The PDK used here is ASAP7 with modified .lib files: the timing, capacitance and power values were changed, while the .lef, .gds and wire RC files are unchanged. All results below are for the modified .lib, and differ from what the original PDK gives.

File: src/rtl/risc_run_ctrl_pkg.sv
// Shared definitions for the RiSC-16 run controller: run_state encodings, width defaults
// and the RUN_CTRL_BREAKPOINT_EN build option (breakpoint ports and logic when defined).
package risc_run_ctrl_pkg;

    // Machine word width of the RiSC-16 core; the PC default follows it.
    localparam int RISC_WORD_W   = 16;
    localparam int RUN_PC_W_DEF  = RISC_WORD_W;
    localparam int RUN_CNT_W_DEF = 32;

`ifdef RUN_CTRL_BREAKPOINT_EN
    localparam bit RUN_BP_EN = 1'b1;
`else
    localparam bit RUN_BP_EN = 1'b0;
`endif

    typedef enum logic [2:0] {
        ST_IDLE = 3'd0,
        ST_HOLD = 3'd1,
        ST_RUN  = 3'd2,
        ST_HALT = 3'd3,
        ST_TMO  = 3'd4
    } run_state_e;

endpackage

File: src/rtl/run_spin_detect.sv
// Branch-to-self detector: tracks the PC of the last qualified retire and how many
// consecutive qualified retires have shared it; flags halt when the run reaches SPIN_LIMIT.
module run_spin_detect
    import risc_run_ctrl_pkg::*;
#(
    parameter int PC_W       = RUN_PC_W_DEF,
    parameter int SPIN_LIMIT = 4
) (
    input  logic            clk,
    input  logic            rst,
    input  logic            clear_i,
    input  logic            retire_i,
    input  logic [PC_W-1:0] pc_i,
    output logic            halt_o
);

    localparam int SPIN_W = $clog2(SPIN_LIMIT + 1);
    localparam logic [SPIN_W-1:0] SPIN_MAX = SPIN_W'(SPIN_LIMIT);

    logic [PC_W-1:0]   last_pc_q, last_pc_d;
    logic [SPIN_W-1:0] spin_q, spin_d;

    always_comb begin
        last_pc_d = last_pc_q;
        spin_d    = spin_q;
        if (clear_i) begin
            last_pc_d = '0;
            spin_d    = '0;
        end else if (retire_i) begin
            last_pc_d = pc_i;
            if (pc_i != last_pc_q) begin
                spin_d = SPIN_W'(1);
            end else if (spin_q != SPIN_MAX) begin
                spin_d = spin_q + SPIN_W'(1);
            end
        end
    end

    // Halt is reported in the cycle of the retire that completes the run of repeats.
    assign halt_o = retire_i && !clear_i && (spin_d == SPIN_MAX);

    always_ff @(posedge clk or posedge rst) begin
        if (rst) begin
            last_pc_q <= '0;
            spin_q    <= '0;
        end else begin
            last_pc_q <= last_pc_d;
            spin_q    <= spin_d;
        end
    end

endmodule

File: src/rtl/risc_run_ctrl.sv
// Run controller beside a RiSC-16 core: core reset/enable sequencing, free-run and single-step,
// cycle/retire counters, spin-halt and timeout detection. RUN_CTRL_BREAKPOINT_EN adds a PC breakpoint.
module risc_run_ctrl
    import risc_run_ctrl_pkg::*;
#(
    parameter int PC_W         = RUN_PC_W_DEF,
    parameter int CNT_W        = RUN_CNT_W_DEF,
    parameter int RESET_CYCLES = 2,
    parameter int MAX_CYCLES   = 300,
    parameter int SPIN_LIMIT   = 4
) (
    input  logic             clk,
    input  logic             reset,
    input  logic             start,
    input  logic             step_mode,
    input  logic             step_req,
    input  logic [PC_W-1:0]  core_pc,
    input  logic             core_retire,
`ifdef RUN_CTRL_BREAKPOINT_EN
    input  logic [PC_W-1:0]  bp_addr,
    input  logic             bp_valid,
    output logic             bp_hit,
`endif
    output logic             core_reset,
    output logic             core_en,
    output logic [CNT_W-1:0] cycle_count,
    output logic [CNT_W-1:0] retire_count,
    output logic             halted,
    output logic             timed_out,
    output logic [2:0]       run_state
);

    localparam int HOLD_W = (RESET_CYCLES > 1) ? $clog2(RESET_CYCLES) : 1;
    localparam logic [HOLD_W-1:0] HOLD_LOAD = HOLD_W'(RESET_CYCLES - 1);
    localparam logic [CNT_W-1:0]  CYC_LIMIT = CNT_W'(MAX_CYCLES);

    run_state_e        state_q, state_d;
    logic [HOLD_W-1:0] hold_q, hold_d;
    logic              step_q;
    logic              core_reset_q, core_reset_d;
    logic              core_en_q, core_en_d;
    logic [CNT_W-1:0]  cycle_q, cycle_d, cycle_inc;
    logic [CNT_W-1:0]  retire_q, retire_d, retire_inc;
    logic              halted_q, halted_d;
    logic              timed_out_q, timed_out_d;

    logic retire_ok, step_edge, start_ok, spin_halt, bp_active, run_en, timeout_hit;

    // A retire only counts when the core was actually enabled in that cycle.
    assign retire_ok = core_retire & core_en_q;
    assign step_edge = step_req & ~step_q;
    assign start_ok  = start & ((state_q == ST_IDLE) || (state_q == ST_HALT) || (state_q == ST_TMO));

    assign cycle_inc  = (core_en_q && (cycle_q != '1)) ? cycle_q + CNT_W'(1) : cycle_q;
    assign retire_inc = (retire_ok && (retire_q != '1)) ? retire_q + CNT_W'(1) : retire_q;
    assign timeout_hit = core_en_q && (cycle_inc == CYC_LIMIT);

    // In step behaviour the enable is a one-cycle pulse following a step_req rising edge.
    assign run_en = (step_mode | bp_active) ? step_edge : 1'b1;

    run_spin_detect #(
        .PC_W       (PC_W),
        .SPIN_LIMIT (SPIN_LIMIT)
    ) u_spin (
        .clk      (clk),
        .rst      (reset),
        .clear_i  (start_ok),
        .retire_i (retire_ok),
        .pc_i     (core_pc),
        .halt_o   (spin_halt)
    );

`ifdef RUN_CTRL_BREAKPOINT_EN
    logic bp_set, bp_hit_q, bp_hit_d;

    assign bp_set    = retire_ok & bp_valid & (core_pc == bp_addr);
    assign bp_active = bp_hit_q | bp_set;

    always_comb begin
        bp_hit_d = bp_hit_q;
        if (start_ok) begin
            bp_hit_d = 1'b0;
        end else if (bp_set) begin
            bp_hit_d = 1'b1;
        end else if ((state_q == ST_RUN) && step_edge) begin
            bp_hit_d = 1'b0;
        end
    end

    always_ff @(posedge clk or posedge reset) begin
        if (reset) begin
            bp_hit_q <= 1'b0;
        end else begin
            bp_hit_q <= bp_hit_d;
        end
    end

    assign bp_hit = bp_hit_q;
`else
    assign bp_active = 1'b0;
`endif

    always_comb begin
        state_d     = state_q;
        hold_d      = hold_q;
        core_en_d   = 1'b0;
        cycle_d     = cycle_inc;
        retire_d    = retire_inc;
        halted_d    = halted_q;
        timed_out_d = timed_out_q;
        unique case (state_q)
            ST_IDLE, ST_HALT, ST_TMO: begin
                if (start_ok) begin
                    state_d     = ST_HOLD;
                    hold_d      = HOLD_LOAD;
                    cycle_d     = '0;
                    retire_d    = '0;
                    halted_d    = 1'b0;
                    timed_out_d = 1'b0;
                end
            end
            ST_HOLD: begin
                if (hold_q == '0) begin
                    state_d   = ST_RUN;
                    core_en_d = run_en;
                end else begin
                    hold_d = hold_q - HOLD_W'(1);
                end
            end
            ST_RUN: begin
                // Spin halt takes precedence over a timeout landing on the same cycle.
                if (spin_halt) begin
                    state_d  = ST_HALT;
                    halted_d = 1'b1;
                end else if (timeout_hit) begin
                    state_d     = ST_TMO;
                    timed_out_d = 1'b1;
                end else begin
                    core_en_d = run_en;
                end
            end
            default: begin
                state_d = ST_IDLE;
            end
        endcase
        core_reset_d = (state_d == ST_IDLE) || (state_d == ST_HOLD);
    end

    always_ff @(posedge clk or posedge reset) begin
        if (reset) begin
            state_q      <= ST_IDLE;
            hold_q       <= '0;
            step_q       <= 1'b0;
            core_reset_q <= 1'b1;
            core_en_q    <= 1'b0;
            cycle_q      <= '0;
            retire_q     <= '0;
            halted_q     <= 1'b0;
            timed_out_q  <= 1'b0;
        end else begin
            state_q      <= state_d;
            hold_q       <= hold_d;
            step_q       <= step_req;
            core_reset_q <= core_reset_d;
            core_en_q    <= core_en_d;
            cycle_q      <= cycle_d;
            retire_q     <= retire_d;
            halted_q     <= halted_d;
            timed_out_q  <= timed_out_d;
        end
    end

    assign core_reset   = core_reset_q;
    assign core_en      = core_en_q;
    assign cycle_count  = cycle_q;
    assign retire_count = retire_q;
    assign halted       = halted_q;
    assign timed_out    = timed_out_q;
    assign run_state    = state_q;

endmodule

File: config.mk
export PLATFORM = asap7
export DESIGN_NAME = risc_run_ctrl
export DESIGN_NICKNAME = d
export VERILOG_FILES = /design/src/rtl/risc_run_ctrl_pkg.sv /design/src/rtl/run_spin_detect.sv /design/src/rtl/risc_run_ctrl.sv
export SDC_FILE = /design/constraint.sdc
export NUM_CORES = 1
export LEC_CHECK = 0
export ABC_CLOCK_PERIOD_IN_PS = 565
export BUFFER_PORTS_ARGS = -buffer_cell BUFx2_ASAP7_75t_R
export CORE_UTILIZATION = 49
export CORNER = TC
export DETAILED_ROUTE_END_ITERATION = 8
export GPL_TIMING_DRIVEN = 0
export PLACE_DENSITY = 0.79
export RECOVER_POWER = 100
export SLEW_MARGIN = 20
export SYNTH_ARGS = -nofsm -noshare
export SYNTH_HDL_FRONTEND = slang
export SYNTH_SLANG_ARGS = --single-unit
export TC_NLDM_LIB_FILES = /design/modified/asap7sc7p5t_AO_RVT_TT_nldm_211120.lib /design/modified/asap7sc7p5t_INVBUF_RVT_TT_nldm_220122.lib /design/modified/asap7sc7p5t_OA_RVT_TT_nldm_211120.lib /design/modified/asap7sc7p5t_SIMPLE_RVT_TT_nldm_211120.lib /design/modified/asap7sc7p5t_SEQ_RVT_TT_nldm_220123.lib
File: constraint.sdc
# times in ps, capacitances in fF
create_clock -name clk -period 565 [get_ports clk]
set_clock_uncertainty 15 [all_clocks]
set_input_delay 28.25 -clock clk [delete_from_list [all_inputs] [get_ports clk]]
set_output_delay 28.25 -clock clk [all_outputs]
set_load 1 [all_outputs]
File: asap7_excerpts/config.mk
# Some lines of asap7/config.mk
# The design's config.mk overrides what is set with ?=.
export DONT_USE_CELLS          = *x1p*_ASAP7* *xp*_ASAP7*
export DONT_USE_CELLS          += SDF* ICG*
export IO_PLACER_H             ?= M4
export IO_PLACER_V             ?= M5
export MIN_ROUTING_LAYER       ?= M2
export MIN_CLK_ROUTING_LAYER   ?= M4
export MAX_ROUTING_LAYER       ?= M7
File: asap7_excerpts/tech.lef
# Some lines of asap7/lef/asap7_tech_1x_201209.lef
LAYER M1
  TYPE ROUTING ;
  DIRECTION VERTICAL ;
  PITCH 0.036 ;
  WIDTH 0.018 ;
END M1
LAYER M2
  TYPE ROUTING ;
  DIRECTION HORIZONTAL ;
  WIDTH 0.018 ;
  PITCH 0.045 0.036 ;
END M2
LAYER M3
  TYPE ROUTING ;
  DIRECTION VERTICAL ;
  PITCH 0.036 ;
  WIDTH 0.018 ;
END M3
LAYER M4
  TYPE ROUTING ;
  DIRECTION HORIZONTAL ;
  PITCH 0.048 ;
  WIDTH 0.024 ;
END M4
LAYER M5
  TYPE ROUTING ;
  DIRECTION VERTICAL ;
  PITCH 0.048 ;
  WIDTH 0.024 ;
END M5
LAYER M6
  TYPE ROUTING ;
  DIRECTION HORIZONTAL ;
  PITCH 0.064 ;
  WIDTH 0.032 ;
END M6
LAYER M7
  TYPE ROUTING ;
  DIRECTION VERTICAL ;
  PITCH 0.064 ;
  WIDTH 0.032 ;
  TYPE ROUTING ;
  DIRECTION VERTICAL ;
END M7
# Some lines of asap7/lef/asap7sc7p5t_28_R_1x_220121a.lef
SITE asap7sc7p5t
  CLASS CORE ;
  SIZE 0.054 BY 0.270 ;
END asap7sc7p5t
File: asap7_excerpts/setRC.tcl
# Some lines of asap7/setRC.tcl
# Resistance in kohm and capacitance in fF, per um of wire. Final timing uses extracted values instead.
set_layer_rc -layer M2 -resistance 4.62311E-02 -capacitance 1.84542E-01
set_layer_rc -layer M3 -resistance 3.63251E-02 -capacitance 1.53955E-01
set_layer_rc -layer M4 -resistance 2.03083E-02 -capacitance 1.89434E-01
set_layer_rc -layer M5 -resistance 1.93005E-02 -capacitance 1.71593E-01
set_layer_rc -layer M6 -resistance 1.18619E-02 -capacitance 1.76146E-01
set_layer_rc -layer M7 -resistance 1.25311E-02 -capacitance 1.47030E-01
set_wire_rc -signal -resistance 3.23151E-02 -capacitance 1.73323E-01
set_wire_rc -clock -resistance 5.13971E-02 -capacitance 1.44549E-01
File: asap7_excerpts/modified/cells.lib
/* modified .lib (not the original values) */
/* Excerpt of the modified library that the flow read. It holds, for a selection of cell families,
   the type with the most instances after synthesis (run 1). It also covers part of the worst setup
   path after synthesis (run 1). Some of that path's arcs have their delay table, with only the
   index points near the path's slews and loads. The other tables are samples, cut to their first
   index points. Units and nominal conditions, the same in each file, are given once. Everything
   else is left out. */
/* /design/modified/asap7sc7p5t_AO_RVT_TT_nldm_211120.lib (modified) */
library (asap7sc7p5t_AO_RVT_TT_nldm_211120) {
  delay_model : table_lookup;
  capacitive_load_unit (1,ff);
  leakage_power_unit : "1pW";
  time_unit : "1ps";
  voltage_unit : "1V";
  nom_voltage : 0.7;
  lu_table_template (delay_template_7x7_x1) {
    variable_1 : input_net_transition;
    variable_2 : total_output_net_capacitance;
  }
  cell (AO21x1_ASAP7_75t_R) {
    area : 0.08748;
    leakage_power () {
      value : 248.733;
    }
    pin (Y) {
      direction : output;
      function : "(A1 * A2) + (B)";
      max_capacitance : 46.08;
    }
    pin (A1) {
      direction : input;
      capacitance : 0.583826;
      rise_capacitance : 0.583826;
      fall_capacitance : 0.574853;
    }
    pin (A2) {
      direction : input;
      capacitance : 0.598521;
      rise_capacitance : 0.598521;
      fall_capacitance : 0.59809;
    }
    pin (B) {
      direction : input;
      capacitance : 0.599274;
      rise_capacitance : 0.592735;
      fall_capacitance : 0.599274;
    }
  }
  cell (AOI21x1_ASAP7_75t_R) {
    area : 0.11664;
    pin (Y) {
      direction : output;
      function : "(!A1 * !B) + (!A2 * !B)";
      max_capacitance : 23.04;
      timing () {
        related_pin : "A2";
        timing_sense : negative_unate;
        timing_type : combinational;
        cell_rise (delay_template_7x7_x1) {
          index_1 ("20, 40");
          index_2 ("0.36, 0.72, 1.44");
          values ( \
            "11.8456, 13.4105, 16.3112", \
            "14.8906, 16.7926, 20.2883" \
          );
        }
      }
    }
    pin (A1) {
      direction : input;
      capacitance : 1.16815;
      rise_capacitance : 1.15377;
      fall_capacitance : 1.16815;
    }
    pin (A2) {
      direction : input;
      capacitance : 1.01145;
      rise_capacitance : 1.01145;
      fall_capacitance : 1.01059;
    }
    pin (B) {
      direction : input;
      capacitance : 1.19109;
      rise_capacitance : 1.19109;
      fall_capacitance : 1.18902;
    }
  }
}
/* /design/modified/asap7sc7p5t_INVBUF_RVT_TT_nldm_220122.lib (modified) */
library (asap7sc7p5t_INVBUF_RVT_TT_nldm_211120) {
  lu_table_template (delay_template_7x7_x1) {
    variable_1 : input_net_transition;
    variable_2 : total_output_net_capacitance;
  }
  power_lut_template (power_template_7x7_x1) {
    variable_1 : input_transition_time;
    variable_2 : total_output_net_capacitance;
  }
  cell (BUFx2_ASAP7_75t_R) {
    area : 0.0729;
    leakage_power () {
      value : 216.917;
    }
    pin (Y) {
      direction : output;
      function : "A";
      max_capacitance : 92.16;
      timing () {
        related_pin : "A";
        timing_sense : positive_unate;
        timing_type : combinational;
        cell_rise (delay_template_7x7_x1) {
          index_1 ("5, 10, 20");
          index_2 ("1.44, 2.88, 5.76");
          values ( \
            "25.88, 30.947, 40.0777", \
            "28.5967, 33.5572, 42.8552", \
            "33.5336, 38.5277, 47.618" \
          );
        }
      }
    }
    pin (A) {
      direction : input;
      capacitance : 0.416738;
      rise_capacitance : 0.416738;
      fall_capacitance : 0.416699;
    }
  }
  cell (INVx1_ASAP7_75t_R) {
    area : 0.04374;
    leakage_power () {
      value : 49.1124;
    }
    pin (Y) {
      direction : output;
      function : "!A";
      max_capacitance : 46.08;
      timing () {
        related_pin : "A";
        timing_sense : negative_unate;
        timing_type : combinational;
        cell_rise (delay_template_7x7_x1) {
          index_1 ("5, 10, 20");
          index_2 ("0.72, 1.44, 2.88");
          values ( \
            "6.21643, 8.85712, 14.018", \
            "7.82942, 10.4543, 15.5816", \
            "10.4339, 13.7417, 19.0481" \
          );
        }
      }
      internal_power () {
        related_pin : "A";
        rise_power (power_template_7x7_x1) {
          index_1 ("5, 10");
          index_2 ("0.72, 1.44");
          values ( \
            "0.141028, 0.144718", \
            "0.134835, 0.138316" \
          );
        }
      }
    }
    pin (A) {
      direction : input;
      capacitance : 0.657124;
      rise_capacitance : 0.657124;
      fall_capacitance : 0.656826;
    }
  }
}
/* /design/modified/asap7sc7p5t_OA_RVT_TT_nldm_211120.lib (modified) */
library (asap7sc7p5t_OA_RVT_TT_nldm_211120) {
  lu_table_template (delay_template_7x7_x1) {
    variable_1 : input_net_transition;
    variable_2 : total_output_net_capacitance;
  }
  cell (OA211x2_ASAP7_75t_R) {
    area : 0.11664;
    leakage_power () {
      value : 289.956;
    }
    pin (Y) {
      direction : output;
      function : "(A1 * B * C) + (A2 * B * C)";
      max_capacitance : 92.16;
      timing () {
        related_pin : "A1";
        timing_sense : positive_unate;
        timing_type : combinational;
        cell_rise (delay_template_7x7_x1) {
          index_1 ("5, 10, 20");
          index_2 ("1.44, 2.88");
          values ( \
            "39.8553, 46.198", \
            "41.9899, 48.3407", \
            "46.6789, 53.0067" \
          );
        }
      }
    }
    pin (A1) {
      direction : input;
      capacitance : 0.483211;
      rise_capacitance : 0.478292;
      fall_capacitance : 0.483211;
    }
    pin (A2) {
      direction : input;
      capacitance : 0.511739;
      rise_capacitance : 0.511484;
      fall_capacitance : 0.511739;
    }
    pin (B) {
      direction : input;
      capacitance : 0.389874;
      rise_capacitance : 0.389874;
      fall_capacitance : 0.383674;
    }
    pin (C) {
      direction : input;
      capacitance : 0.400409;
      rise_capacitance : 0.400409;
      fall_capacitance : 0.391897;
    }
  }
}
/* /design/modified/asap7sc7p5t_SIMPLE_RVT_TT_nldm_211120.lib (modified) */
library (asap7sc7p5t_SIMPLE_RVT_TT_nldm_211120) {
  lu_table_template (delay_template_7x7_x1) {
    variable_1 : input_net_transition;
    variable_2 : total_output_net_capacitance;
  }
  power_lut_template (power_template_7x7_x1) {
    variable_1 : input_transition_time;
    variable_2 : total_output_net_capacitance;
  }
  cell (AND3x1_ASAP7_75t_R) {
    area : 0.08748;
    leakage_power () {
      value : 161.216;
    }
    pin (Y) {
      direction : output;
      function : "(A * B * C)";
      max_capacitance : 46.08;
      timing () {
        related_pin : "A";
        timing_sense : positive_unate;
        timing_type : combinational;
        cell_rise (delay_template_7x7_x1) {
          index_1 ("5, 10, 20");
          index_2 ("0.72, 1.44");
          values ( \
            "20.37, 23.8876", \
            "21.5751, 25.1367", \
            "24.2405, 27.6998" \
          );
        }
      }
    }
    pin (A) {
      direction : input;
      capacitance : 0.507189;
      rise_capacitance : 0.506628;
      fall_capacitance : 0.507189;
    }
    pin (B) {
      direction : input;
      capacitance : 0.475593;
      rise_capacitance : 0.475593;
      fall_capacitance : 0.465347;
    }
    pin (C) {
      direction : input;
      capacitance : 0.474969;
      rise_capacitance : 0.474969;
      fall_capacitance : 0.463778;
    }
  }
  cell (NAND2x1_ASAP7_75t_R) {
    area : 0.08748;
    leakage_power () {
      value : 103.096;
    }
    pin (Y) {
      direction : output;
      function : "(!A) + (!B)";
      max_capacitance : 46.08;
      timing () {
        related_pin : "A";
        timing_sense : negative_unate;
        timing_type : combinational;
        cell_rise (delay_template_7x7_x1) {
          index_1 ("5, 10, 20");
          index_2 ("0.72, 1.44, 2.88");
          values ( \
            "15.1506, 19.4783, 27.9193", \
            "17.655, 22.1248, 30.5377", \
            "22.996, 27.3816, 35.8986" \
          );
        }
      }
    }
    pin (A) {
      direction : input;
      capacitance : 1.0595;
      rise_capacitance : 1.0595;
      fall_capacitance : 1.02075;
    }
    pin (B) {
      direction : input;
      capacitance : 1.05965;
      rise_capacitance : 1.05806;
      fall_capacitance : 1.05965;
    }
  }
  cell (NOR2x1_ASAP7_75t_R) {
    area : 0.08748;
    leakage_power () {
      value : 100.937;
    }
    pin (Y) {
      direction : output;
      function : "(!A * !B)";
      max_capacitance : 46.08;
      timing () {
        related_pin : "A";
        timing_sense : negative_unate;
        timing_type : combinational;
        cell_rise (delay_template_7x7_x1) {
          index_1 ("5, 10");
          index_2 ("0.72, 1.44, 2.88");
          values ( \
            "10.5406, 13.727, 20.0043", \
            "12.2483, 15.4599, 21.7698" \
          );
        }
      }
    }
    pin (A) {
      direction : input;
      capacitance : 1.00136;
      rise_capacitance : 0.963743;
      fall_capacitance : 1.00136;
    }
    pin (B) {
      direction : input;
      capacitance : 1.01718;
      rise_capacitance : 1.01718;
      fall_capacitance : 1.01471;
    }
  }
  cell (OR3x1_ASAP7_75t_R) {
    area : 0.08748;
    leakage_power () {
      value : 165.961;
    }
    pin (Y) {
      direction : output;
      function : "(A) + (B) + (C)";
      max_capacitance : 46.08;
      timing () {
        related_pin : "C";
        timing_sense : positive_unate;
        timing_type : combinational;
        cell_fall (delay_template_7x7_x1) {
          index_1 ("20, 40, 80, 160");
          index_2 ("0.72, 1.44");
          values ( \
            "46.7438, 52.1315", \
            "52.2756, 57.7164", \
            "60.1965, 65.8684", \
            "71.9206, 77.9847" \
          );
        }
      }
    }
    pin (A) {
      direction : input;
      capacitance : 0.579679;
      rise_capacitance : 0.579679;
      fall_capacitance : 0.577624;
    }
    pin (B) {
      direction : input;
      capacitance : 0.542001;
      rise_capacitance : 0.530908;
      fall_capacitance : 0.542001;
    }
    pin (C) {
      direction : input;
      capacitance : 0.542281;
      rise_capacitance : 0.530154;
      fall_capacitance : 0.542281;
    }
  }
  cell (OR5x1_ASAP7_75t_R) {
    area : 0.11664;
    pin (Y) {
      direction : output;
      function : "(A) + (B) + (C) + (D) + (E)";
      max_capacitance : 46.08;
      timing () {
        related_pin : "D";
        timing_sense : positive_unate;
        timing_type : combinational;
        cell_fall (delay_template_7x7_x1) {
          index_1 ("20, 40");
          index_2 ("1.44, 2.88, 5.76");
          values ( \
            "78.5589, 89.4772, 107.264", \
            "83.9026, 94.7889, 112.578" \
          );
        }
      }
    }
    pin (A) {
      direction : input;
      capacitance : 0.506328;
      rise_capacitance : 0.506328;
      fall_capacitance : 0.504991;
    }
    pin (B) {
      direction : input;
      capacitance : 0.460274;
      rise_capacitance : 0.448993;
      fall_capacitance : 0.460274;
    }
    pin (C) {
      direction : input;
      capacitance : 0.458646;
      rise_capacitance : 0.447042;
      fall_capacitance : 0.458646;
    }
    pin (D) {
      direction : input;
      capacitance : 0.459263;
      rise_capacitance : 0.4479;
      fall_capacitance : 0.459263;
    }
    pin (E) {
      direction : input;
      capacitance : 0.495825;
      rise_capacitance : 0.483639;
      fall_capacitance : 0.495825;
    }
  }
  cell (TIEHIx1_ASAP7_75t_R) {
    area : 0.04374;
    leakage_power () {
      value : 0.824223;
    }
    pin (H) {
      direction : output;
      function : "1";
    }
  }
  cell (XNOR2x2_ASAP7_75t_R) {
    area : 0.16038;
    leakage_power () {
      value : 482.535;
    }
    pin (Y) {
      direction : output;
      function : "(A * B) + (!A * !B)";
      max_capacitance : 92.16;
      timing () {
        related_pin : "A";
        timing_sense : positive_unate;
        timing_type : combinational;
        when : "B";
        cell_rise (delay_template_7x7_x1) {
          index_1 ("5, 10, 20");
          index_2 ("1.44, 2.88");
          values ( \
            "36.6443, 42.8286", \
            "38.5764, 44.7599", \
            "42.3384, 48.5014" \
          );
        }
      }
      internal_power () {
        related_pin : "B";
        when : "!A";
        rise_power (power_template_7x7_x1) {
          index_1 ("5, 10");
          index_2 ("1.44, 2.88");
          values ( \
            "0.783506, 0.796046", \
            "0.777171, 0.789192" \
          );
        }
      }
    }
    pin (A) {
      direction : input;
      capacitance : 1.01156;
      rise_capacitance : 1.00713;
      fall_capacitance : 1.01156;
    }
    pin (B) {
      direction : input;
      capacitance : 0.977962;
      rise_capacitance : 0.977962;
      fall_capacitance : 0.869201;
    }
  }
}
/* /design/modified/asap7sc7p5t_SEQ_RVT_TT_nldm_220123.lib (modified) */
library (asap7sc7p5t_SEQ_RVT_TT_nldm_220123) {
  lu_table_template (delay_template_7x7) {
    variable_1 : input_net_transition;
    variable_2 : total_output_net_capacitance;
  }
  power_lut_template (passive_power_template_7x1) {
    variable_1 : input_transition_time;
  }
  cell (DFFASRHQNx1_ASAP7_75t_R) {
    area : 0.37908;
    leakage_power () {
      value : 528.056;
    }
    pin (QN) {
      direction : output;
      function : "IQN";
      max_capacitance : 46.08;
      timing () {
        related_pin : "CLK";
        timing_sense : non_unate;
        timing_type : rising_edge;
        cell_fall (delay_template_7x7) {
          index_1 ("5, 10");
          index_2 ("2.88, 5.76");
          values ( \
            "67.8883, 81.4518", \
            "69.6349, 83.1982" \
          );
        }
      }
    }
    pin (CLK) {
      direction : input;
      capacitance : 0.393464;
      rise_capacitance : 0.393464;
      fall_capacitance : 0.391932;
      internal_power () {
        when : "(!D * !RESETN * !SETN * !QN)";
        rise_power (passive_power_template_7x1) {
          index_1 ("5, 10, 20");
          values ( \
            "0.37916, 0.375033, 0.368104" \
          );
        }
      }
    }
    pin (D) {
      direction : input;
      capacitance : 0.477427;
      rise_capacitance : 0.477427;
      fall_capacitance : 0.474942;
    }
    pin (RESETN) {
      direction : input;
      capacitance : 0.628821;
      rise_capacitance : 0.628821;
      fall_capacitance : 0.626725;
    }
    pin (SETN) {
      direction : input;
      capacitance : 0.917532;
      rise_capacitance : 0.915654;
      fall_capacitance : 0.917532;
    }
    ff (IQN,IQNN) {
      clear : "!SETN";
      clocked_on : "CLK";
      next_state : "!D";
      preset : "!RESETN";
    }
  }
}
# results with the modified .lib
* Use of the excerpt's cells after synthesis (run 1) *
instances and area
  library cell      number  area of all instances (um2)
  DFFASRHQNx1       92      34.875
  INVx1             87      3.805
  AND3x1            41      3.587
  NAND2x1           37      3.237
  OR3x1             32      2.799
  XNOR2x2           30      4.811
  AO21x1            22      1.925
  OA211x2           20      2.333
  BUFx2             20      1.458
  OR5x1             14      1.633
  NOR2x1            11      0.962
  AOI21x1           7       0.816
  TIEHIx1           1       0.044
  other types (22)  164     19.464
  all cells         578     81.750

* Slew, load and delay along the worst setup path after synthesis (run 1) *
No wires, ideal clock.

start of the path
  kind = register -> register
  launch clock arrival = 0.0 ps

arcs
  library cell  pins     edge in and out  slew at the input (ps)  load (fF)  cell delay (ps)
  DFFASRHQNx1   CLK->QN  rise->fall       0.0                     2.90       66.2
  OR5x1         C->Y     fall->fall       38.6                    1.50       81.9
  OR5x1         B->Y     fall->fall       33.3                    1.99       80.5
  OR5x1         D->Y     fall->fall       38.3                    1.57       84.4
  OR2x2         B->Y     fall->fall       34.8                    2.85       52.7
  OR3x2         C->Y     fall->fall       24.6                    4.93       71.9
  OR4x1         D->Y     fall->fall       39.9                    3.53       84.1
  OR3x1         C->Y     fall->fall       49.9                    1.01       56.5
  AOI21x1       A2->Y    fall->rise       21.9                    0.48       12.6

at the end point
  data arrival time = 590.9 ps
  data required time = 521.8 ps
  setup slack = -69.1 ps

# results with the modified .lib
==> results of run 1 <==
[path summary, 6_finish.rpt]
| path | cells past startpoint | endpoint | startpoint | slack (ps) |
|---|---|---|---|---|
| min in group clk | 5 | halted | core_retire | 15 |
| setup reg to reg | 8 | core_en | cycle_count[10] | -44 |
| max in group asynchronous | 6 | core_reset | reset | 207 |
| setup / recovery | 8 | core_en | cycle_count[10] | -44 |
| hold reg to reg | 1 | hold_q | hold_q | 44 |
| hold / removal | 5 | retire_count[27] | reset | 7 |
[through the flow]
step	hold WS, ps	area [um2]	cells
final	7.48	109	1009
after detailed placement	28.2	96.1	857
after floorplan	2.77	86.0	669
after CTS	0.0526	106	966
after global placement	28.3	95.4	855
after global routing	3.59	109	1009
[cells in the mapped netlist, drive strengths merged]
cell and instances:
AO21 22, NOR2 11, AOI211 1, AO31 4, AND2 38, OR3 33
OAI22 1, DFFASRHQN 92, OR2 13, AND5 5, AND3 41, AO22 5
OR4 18, OAI21 15, OA31 2, AOI22 6, OR5 14, BUF 26
AO221 1, XOR2 16, XNOR2 32, AO32 3, OA211 20, NAND2 37
OA21 6, NOR3 9, AOI21 7, INV 87, AND4 9, NAND3 3
TIEHI 1
[cell usage in the layout, fill, tap and decap left out, types with 10 or more instances in the layout]
cell         count
OAI21x1         15
OR5x1           14
TIEHIx1         92
NOR2x1          10
NAND2x1         36
OR4x1           17
OA211x2         20
XNOR2x2         30
INVx1           86
BUFx3           62
AND3x1          41
DFFASRHQNx1     92
AO21x1          22
OR3x1           29
OR2x2           13
BUFx2          184
AND2x2          38
XOR2x2          16
BUFx6f          11
[area by class of cell]
type                       instances  area (um2)  share of cell area
tie                               92        4.02              0.0369
multi-input combinational        372        41.8               0.383
tap                               94        2.74              0.0251
sequential                        92        34.9               0.319
inverter                          87        3.83              0.0351
buffer                            20        1.68              0.0154
clock inverter                     4       0.277             0.00254
clock buffer                      11        1.11              0.0101
timing repair buffer             237        18.8               0.172
[power groups by stage]
stage	logic [mW]	registers, mW	clock network, mW
floorplan	0.182	0.245	0
global placement	0.221	0.247	0
detailed placement	0.226	0.248	0
CTS	0.239	0.241	0.114
global route	0.247	0.242	0.120
finish	0.238	0.241	0.113
[metal layers]
layer  wire (um)  share of wire  track usage
M2           659           0.33        0.235
M3          1040           0.52        0.221
M4           236           0.12       0.0276
M5            72          0.036       0.0351
M6             0              0            0
M7             0              0            0
[what timing repair did]
item / in CTS / in global routing
pin swaps: 32 / 40
cloned: 1 / 0
hold buffers: 44 / 1
endpoints found under the setup margin: 13 / 11
setup buffers: 51 / 46
endpoints found under the hold margin: 83 / 1
resized for setup: 13 / 7
[sequential cells by signal, indices dropped and copies added, names as in the netlist]
register and cells:
step_q 1, core_en 1, cycle_count 32, u_spin.last_pc_q 16
halted 1, run_state 3, timed_out 1, retire_count 32
u_spin.spin_q 3, core_reset 1, hold_q 1
[critical path: stages, from the launching register on]
cell and delay, ps:
DFFASRHQNx1 79, OR4x1 89, OR4x1 79, OAI21x1 60
OR3x1 51, XNOR2x2 65, OR5x1 68, OR4x1 71
AO21x1 28
[cell families after synthesis]
| kind of cell | Yosys count |
|---|---|
| AND/OR/NAND/NOR | 231 |
| AO/OA/AOI/OAI | 93 |
| XOR/XNOR | 48 |
| flip-flops | 92 |
| buffers and inverters | 113 |
| other | 1 |
==> results.toml, run 1 <==
[sta]
rsz0062_at_grt = "yes"
setup_ws_ps = -43.8
hold_viol = 0
layout_min_cycle_time_ps = 609
post-route-period-util = 1.08
tns_ps = -149
max_freq_mhz = 1640
worstMarginPinSlew_ps = 250
relSlewSlack = 0.220
setup_viol = 6
slew_viol_final = 0

[detailed_routing]
antenna_left = 0
drcViolationCount = 0
vias = 6871
drt-vias-per-instance = 6.81
first_iter_violations = 151
finalWirelength_mm = 2.01
first_pass_iters = 6
wire_per_inst_um = 1.99

[cts]
cts_tree = "built"
cts-root-buf = "BUFx4"
numCtsBuffers = 9
clock_sinks = 92
clk_latency_ps = 100
clock_tree.buffer_depth = 2
cts.htree.levels = 3
clk_pin_slew_ps = 38

[power]
internal_power_mw = 0.410
p_sw_frac = 0.308
power.total_mw = 0.592
pwr-share-seq = 0.407
p_leak_nw = 164
power_density_nw_per_um2 = 5420
p_switching_mw = 0.183
p_clk_frac = 0.191
ir_drop_mv = 2.25
combPwrFrac = 0.402

[die]
fp-row-count = 47
die_area_um2 = 222
core-area_um2 = 163
die_w_um = 14.9
ioPinCount = 93
die_y_um = 14.9
initial_utilization = 0.501

[yosys]
syn_area_um2 = 81.8
synthSimpleGateAreaFrac = 0.270
synth_cell_type_count = 35
netlist_instances = 578
synthAdderAreaFrac = 0
synth-xor-area-share = 0.0945
synth-compound-area-share = 0.136
yosysWarnings = 1
postSynthAreaPerCell_um2 = 0.141
synth_area_leaders = "DFFASRHQNx1 43%, XNOR2x2 5.9%, INVx1 4.7%, AND3x1 4.4%, AND2x2 4.1%"
synth_comb_area_leader = "simple AND/OR/NAND/NOR gates"
synth_largest_area_cell = "DFFASRHQNx1"
ys_seq_area_frac = 0.427
synth_seq_cells = 92
synth_top_area_share = 0.427

[critical_path]
start_kind = "flop"
arrival_ps = 692
crit_required_ps = 649
criticalPathCategory = "flop to flop"
crit_fanout = 6
setup.worst_path.end_class = "flop"

[worst_hold_path]
min_path_type = "input port to async pin"

[place]
dpl_worst_slack_ps = -99.8
hpwl_mm = 1.38
gp_congestion = 0.602
io_buffers = 92

[status]
violations = "setup timing"
status = "finished, violations left"

[global_route]
grt_max_degree = 44
gr-total-overflow = 0
track_usage = 0.106
grt_pass1_wl_mm = 3.09
grt_pass1_vias = 6329

[finish]
fillers = 794
layout-drive-gt1-share = 0.452
fin_nets = 933
fin_util = 0.669
diodes = 0
area_growth_pct = 33.6

[job]
maxCapViolCount = 0
Power figures use the tool's default switching activity.
==> run 2, diff against run 1 <==
--- a/config.mk
+++ b/config.mk
@@ -5,6 +5,7 @@
 export SDC_FILE = /design/constraint.sdc
 export NUM_CORES = 1
 export LEC_CHECK = 0
+export ABC_AREA = 1
 export ABC_CLOCK_PERIOD_IN_PS = 565
 export BUFFER_PORTS_ARGS = -buffer_cell BUFx2_ASAP7_75t_R
 export CORE_UTILIZATION = 49
# results with the modified .lib
==> run 2 against run 1 <==
Net effect:
- fmax increased by 18%
- the flow now finishes without violations
- die area increased by 9.9%
- critical path depth increased by 10
- count of clock-buffer cells in the layout unchanged
- via count increased by 1.1%
- setup slack improved by 91 ps
- critical endpoint is now core_reset
- register-to-register slack improved by 91 ps
- sequential power increased by 8.3%
- synthesized cell count increased by 27%
- final area increased by 1.3%
- sequential share of layout area decreased by 0.42 points
==> results.toml, run 2 <==
[status]
status = "finished, final reports clean"

[cts]
clock_tree.buffer_depth = 2
clk_latency_ps = 99
cts.htree.levels = 3
clock_sinks = 92
ctsResizeCount = 0
clk_pin_slew_ps = 39
numCtsBuffers = 9
cts_hold_buf = 63
cts-root-buf = "BUFx4"
cts_tree = "built"
cts_setup_buffers = 0

[finish]
final_cell_mix = "177 x BUFx2, 161 x INVx1, 107 x AND2x2"
area_growth_pct = 21.5
layout-drive-gt1-share = 0.356
fin_nets = 1015
final_common_cell = "BUFx2"
stdcell_area_um2 = 111
diodes = 0
fillers = 1024

[critical_path]
worst-path-buf-inv = 4
r2r_end = "core_reset"
start_kind = "flop"
crit_family = "simple AND/OR/NAND/NOR gates"
rr_worst_depth = 18
arrival_ps = 586
max_stage_delay_ps = 61
setup.worst_path.end_class = "flop"
crit_fanout = 10
crit_slowest_cell = "DFFASRHQNx1"
worstReg2RegStart = "cycle_count[3]"
r2r_slack_ps = 47
cpMostUsedCell = "AND2x2"
crit_required_ps = 634
crit_path_cell_trace = "BUFx2 -> NOR2x2 -> AND2x2 -> AND2x2 -> AND2x2 -> BUFx12f -> AOI21x1 -> BUFx12f -> BUFx12f -> AOI21x1 -> NOR2x1 -> AOI21x1 -> AND2x2 -> AND2x2 -> AND2x2 -> AND2x2 -> AOI21x1 -> AND2x4"
criticalPathCategory = "flop to flop"

[worst_hold_path]
min_to = "u_spin.last_pc_q[6]"
holdCritStartpoint = "core_pc[6]"
min_path_type = "input port to flop"
holdPathStages = 6

[sta]
fin_hold_ws_ps = 15.0
hold_viol = 0
slew_viol_final = 0
rsz0062_at_grt = "no"
tns_ps = 0
layout_min_cycle_time_ps = 518
setup_viol = 0
post-route-period-util = 0.916
setup_ws_ps = 47.3
relSlewSlack = 0.152
max_freq_mhz = 1930
worstMarginPinSlew_ps = 271

[yosys]
synth_largest_area_cell = "DFFASRHQNx1"
synth_cell_type_count = 31
synth_seq_cells = 92
yosysWarnings = 1
ys_seq_area_frac = 0.383
synth_area_leaders = "DFFASRHQNx1 38%, AND2x2 9.8%, NOR2x1 9.4%, INVx1 7.8%, AOI21x1 7.7%"
synth_common_cells = "162 x INVx1, 102 x AND2x2, 98 x NOR2x1"
synth_top_area_share = 0.383
synthArstFlopShare = 1.00
netlist_instances = 732
syn_area_um2 = 91.1
synth.most_common_cell = "INVx1"
postSynthAreaPerCell_um2 = 0.124
synth_flop_cell = "DFFASRHQNx1"

[detailed_routing]
drcViolationCount = 0
wire_per_inst_um = 1.76
wl_m3_um = 975
first_pass_iters = 3
finalWirelength_mm = 1.93
drt-vias-per-instance = 6.33
vias = 6947
first_iter_violations = 131
drt-m2-wl_um = 714
dr_wl_m4_um = 180
antenna_left = 0

[global_route]
grt_pass1_wl_mm = 3.10
track_usage = 0.0987
gr-total-overflow = 0
grt_max_degree = 46
grt_pass1_vias = 6483

[power]
power.total_mw = 0.731
power_density_nw_per_um2 = 6610
ir_drop_mv = 2.27
p_leak_nw = 143

[place]
hpwl_mm = 1.49
dpl_worst_slack_ps = 81.7
post_dp_cell_area_um2 = 105
gp_congestion = 0.632
io_buffers = 92

[die]
core-area_um2 = 184
die_area_um2 = 244
fp-row-count = 50
die_w_um = 15.6
initial_utilization = 0.496
die_y_um = 15.6
ioPinCount = 93

[job]
maxCapViolCount = 0
run 2: cell count changes after synthesis, sizes merged, moves of 26 or more:
cell / delta
AND2: +71
NOR2: +89
INV: +75
OR3: -33
AOI21: +53
NAND2: -26
AND3: +28
run 2: where the power goes:
| group | internal [mW] | switching, mW | total (mW) |
|---|---|---|---|
| registers | 0.238 | 0.0233 | 0.261 |
| clock network | 0.0588 | 0.0603 | 0.119 |
| logic | 0.182 | 0.168 | 0.351 |
| total | 0.479 | 0.252 | 0.731 |
run 2: routing by layer:
| metal | global-route usage | part of all wire | vias to the layer above |
|---|---|---|---|
| M7 | 0 | 0 | - |
| M6 | 0 | 0 | 0 |
| M5 | 0.0248 | 0.029 | 0 |
| M4 | 0.0235 | 0.093 | 66 |
| M3 | 0.207 | 0.51 | 375 |
| M2 | 0.225 | 0.37 | 3795 |
| M1 | - | - | 2711 |
run 2: worst max-delay path by stage:
stage	startpoint	endpoint	depth (start not counted)
floorplan	cycle_count[3]	core_reset	18
global placement	cycle_count[1]	core_reset	16
detailed placement	cycle_count[0]	core_reset	16
CTS	cycle_count[0]	core_reset	16
global route	cycle_count[3]	core_reset	18
finish	cycle_count[3]	core_reset	18
run 2: area by class of cell:
cell class / count / area, um2 / share of cell area
plain buffers: 23 / 2.46 / 0.0223
clock buffers: 11 / 1.15 / 0.0104
clock inverters: 5 / 0.379 / 0.00343
inverters: 162 / 7.12 / 0.0643
multi-input cells: 454 / 46.1 / 0.417
flip-flops and latches: 92 / 34.9 / 0.315
well taps: 100 / 2.92 / 0.0264
tie cells: 92 / 4.02 / 0.0364
repair buffers: 159 / 11.6 / 0.105
run 2: metrics by stage:
step           utilization  cells
4_1_cts              0.607   1096
3_3_place_gp         0.570   1015
6_report             0.602   1098
5_1_grt              0.602   1098
2_1_floorplan            -    823
3_5_place_dp         0.574   1017
run 2: cells by family (layout without fill, tap and decap cells):
kind of cell,count (synthesis),after routing,share of synthesized area
buffers and inverters,185,360,0.106
AND/OR/NAND/NOR,310,310,0.311
XOR/XNOR,19,19,0.0335
AO/OA/AOI/OAI,125,125,0.166
other,1,92,0.000480
flip-flops,92,92,0.383
run 2: worst reg2reg max path, stage delays in order, from the launching register on:
cell,delay (ps)
DFFASRHQNx1,61
BUFx2,47
NOR2x2,21
AND2x2,30
AND2x2,24
AND2x2,20
BUFx12f,30
AOI21x1,17
BUFx12f,38
BUFx12f,38
AOI21x1,14
NOR2x1,22
AOI21x1,12
AND2x2,20
AND2x2,18
AND2x2,21
AND2x2,22
AOI21x1,15
AND2x4,19
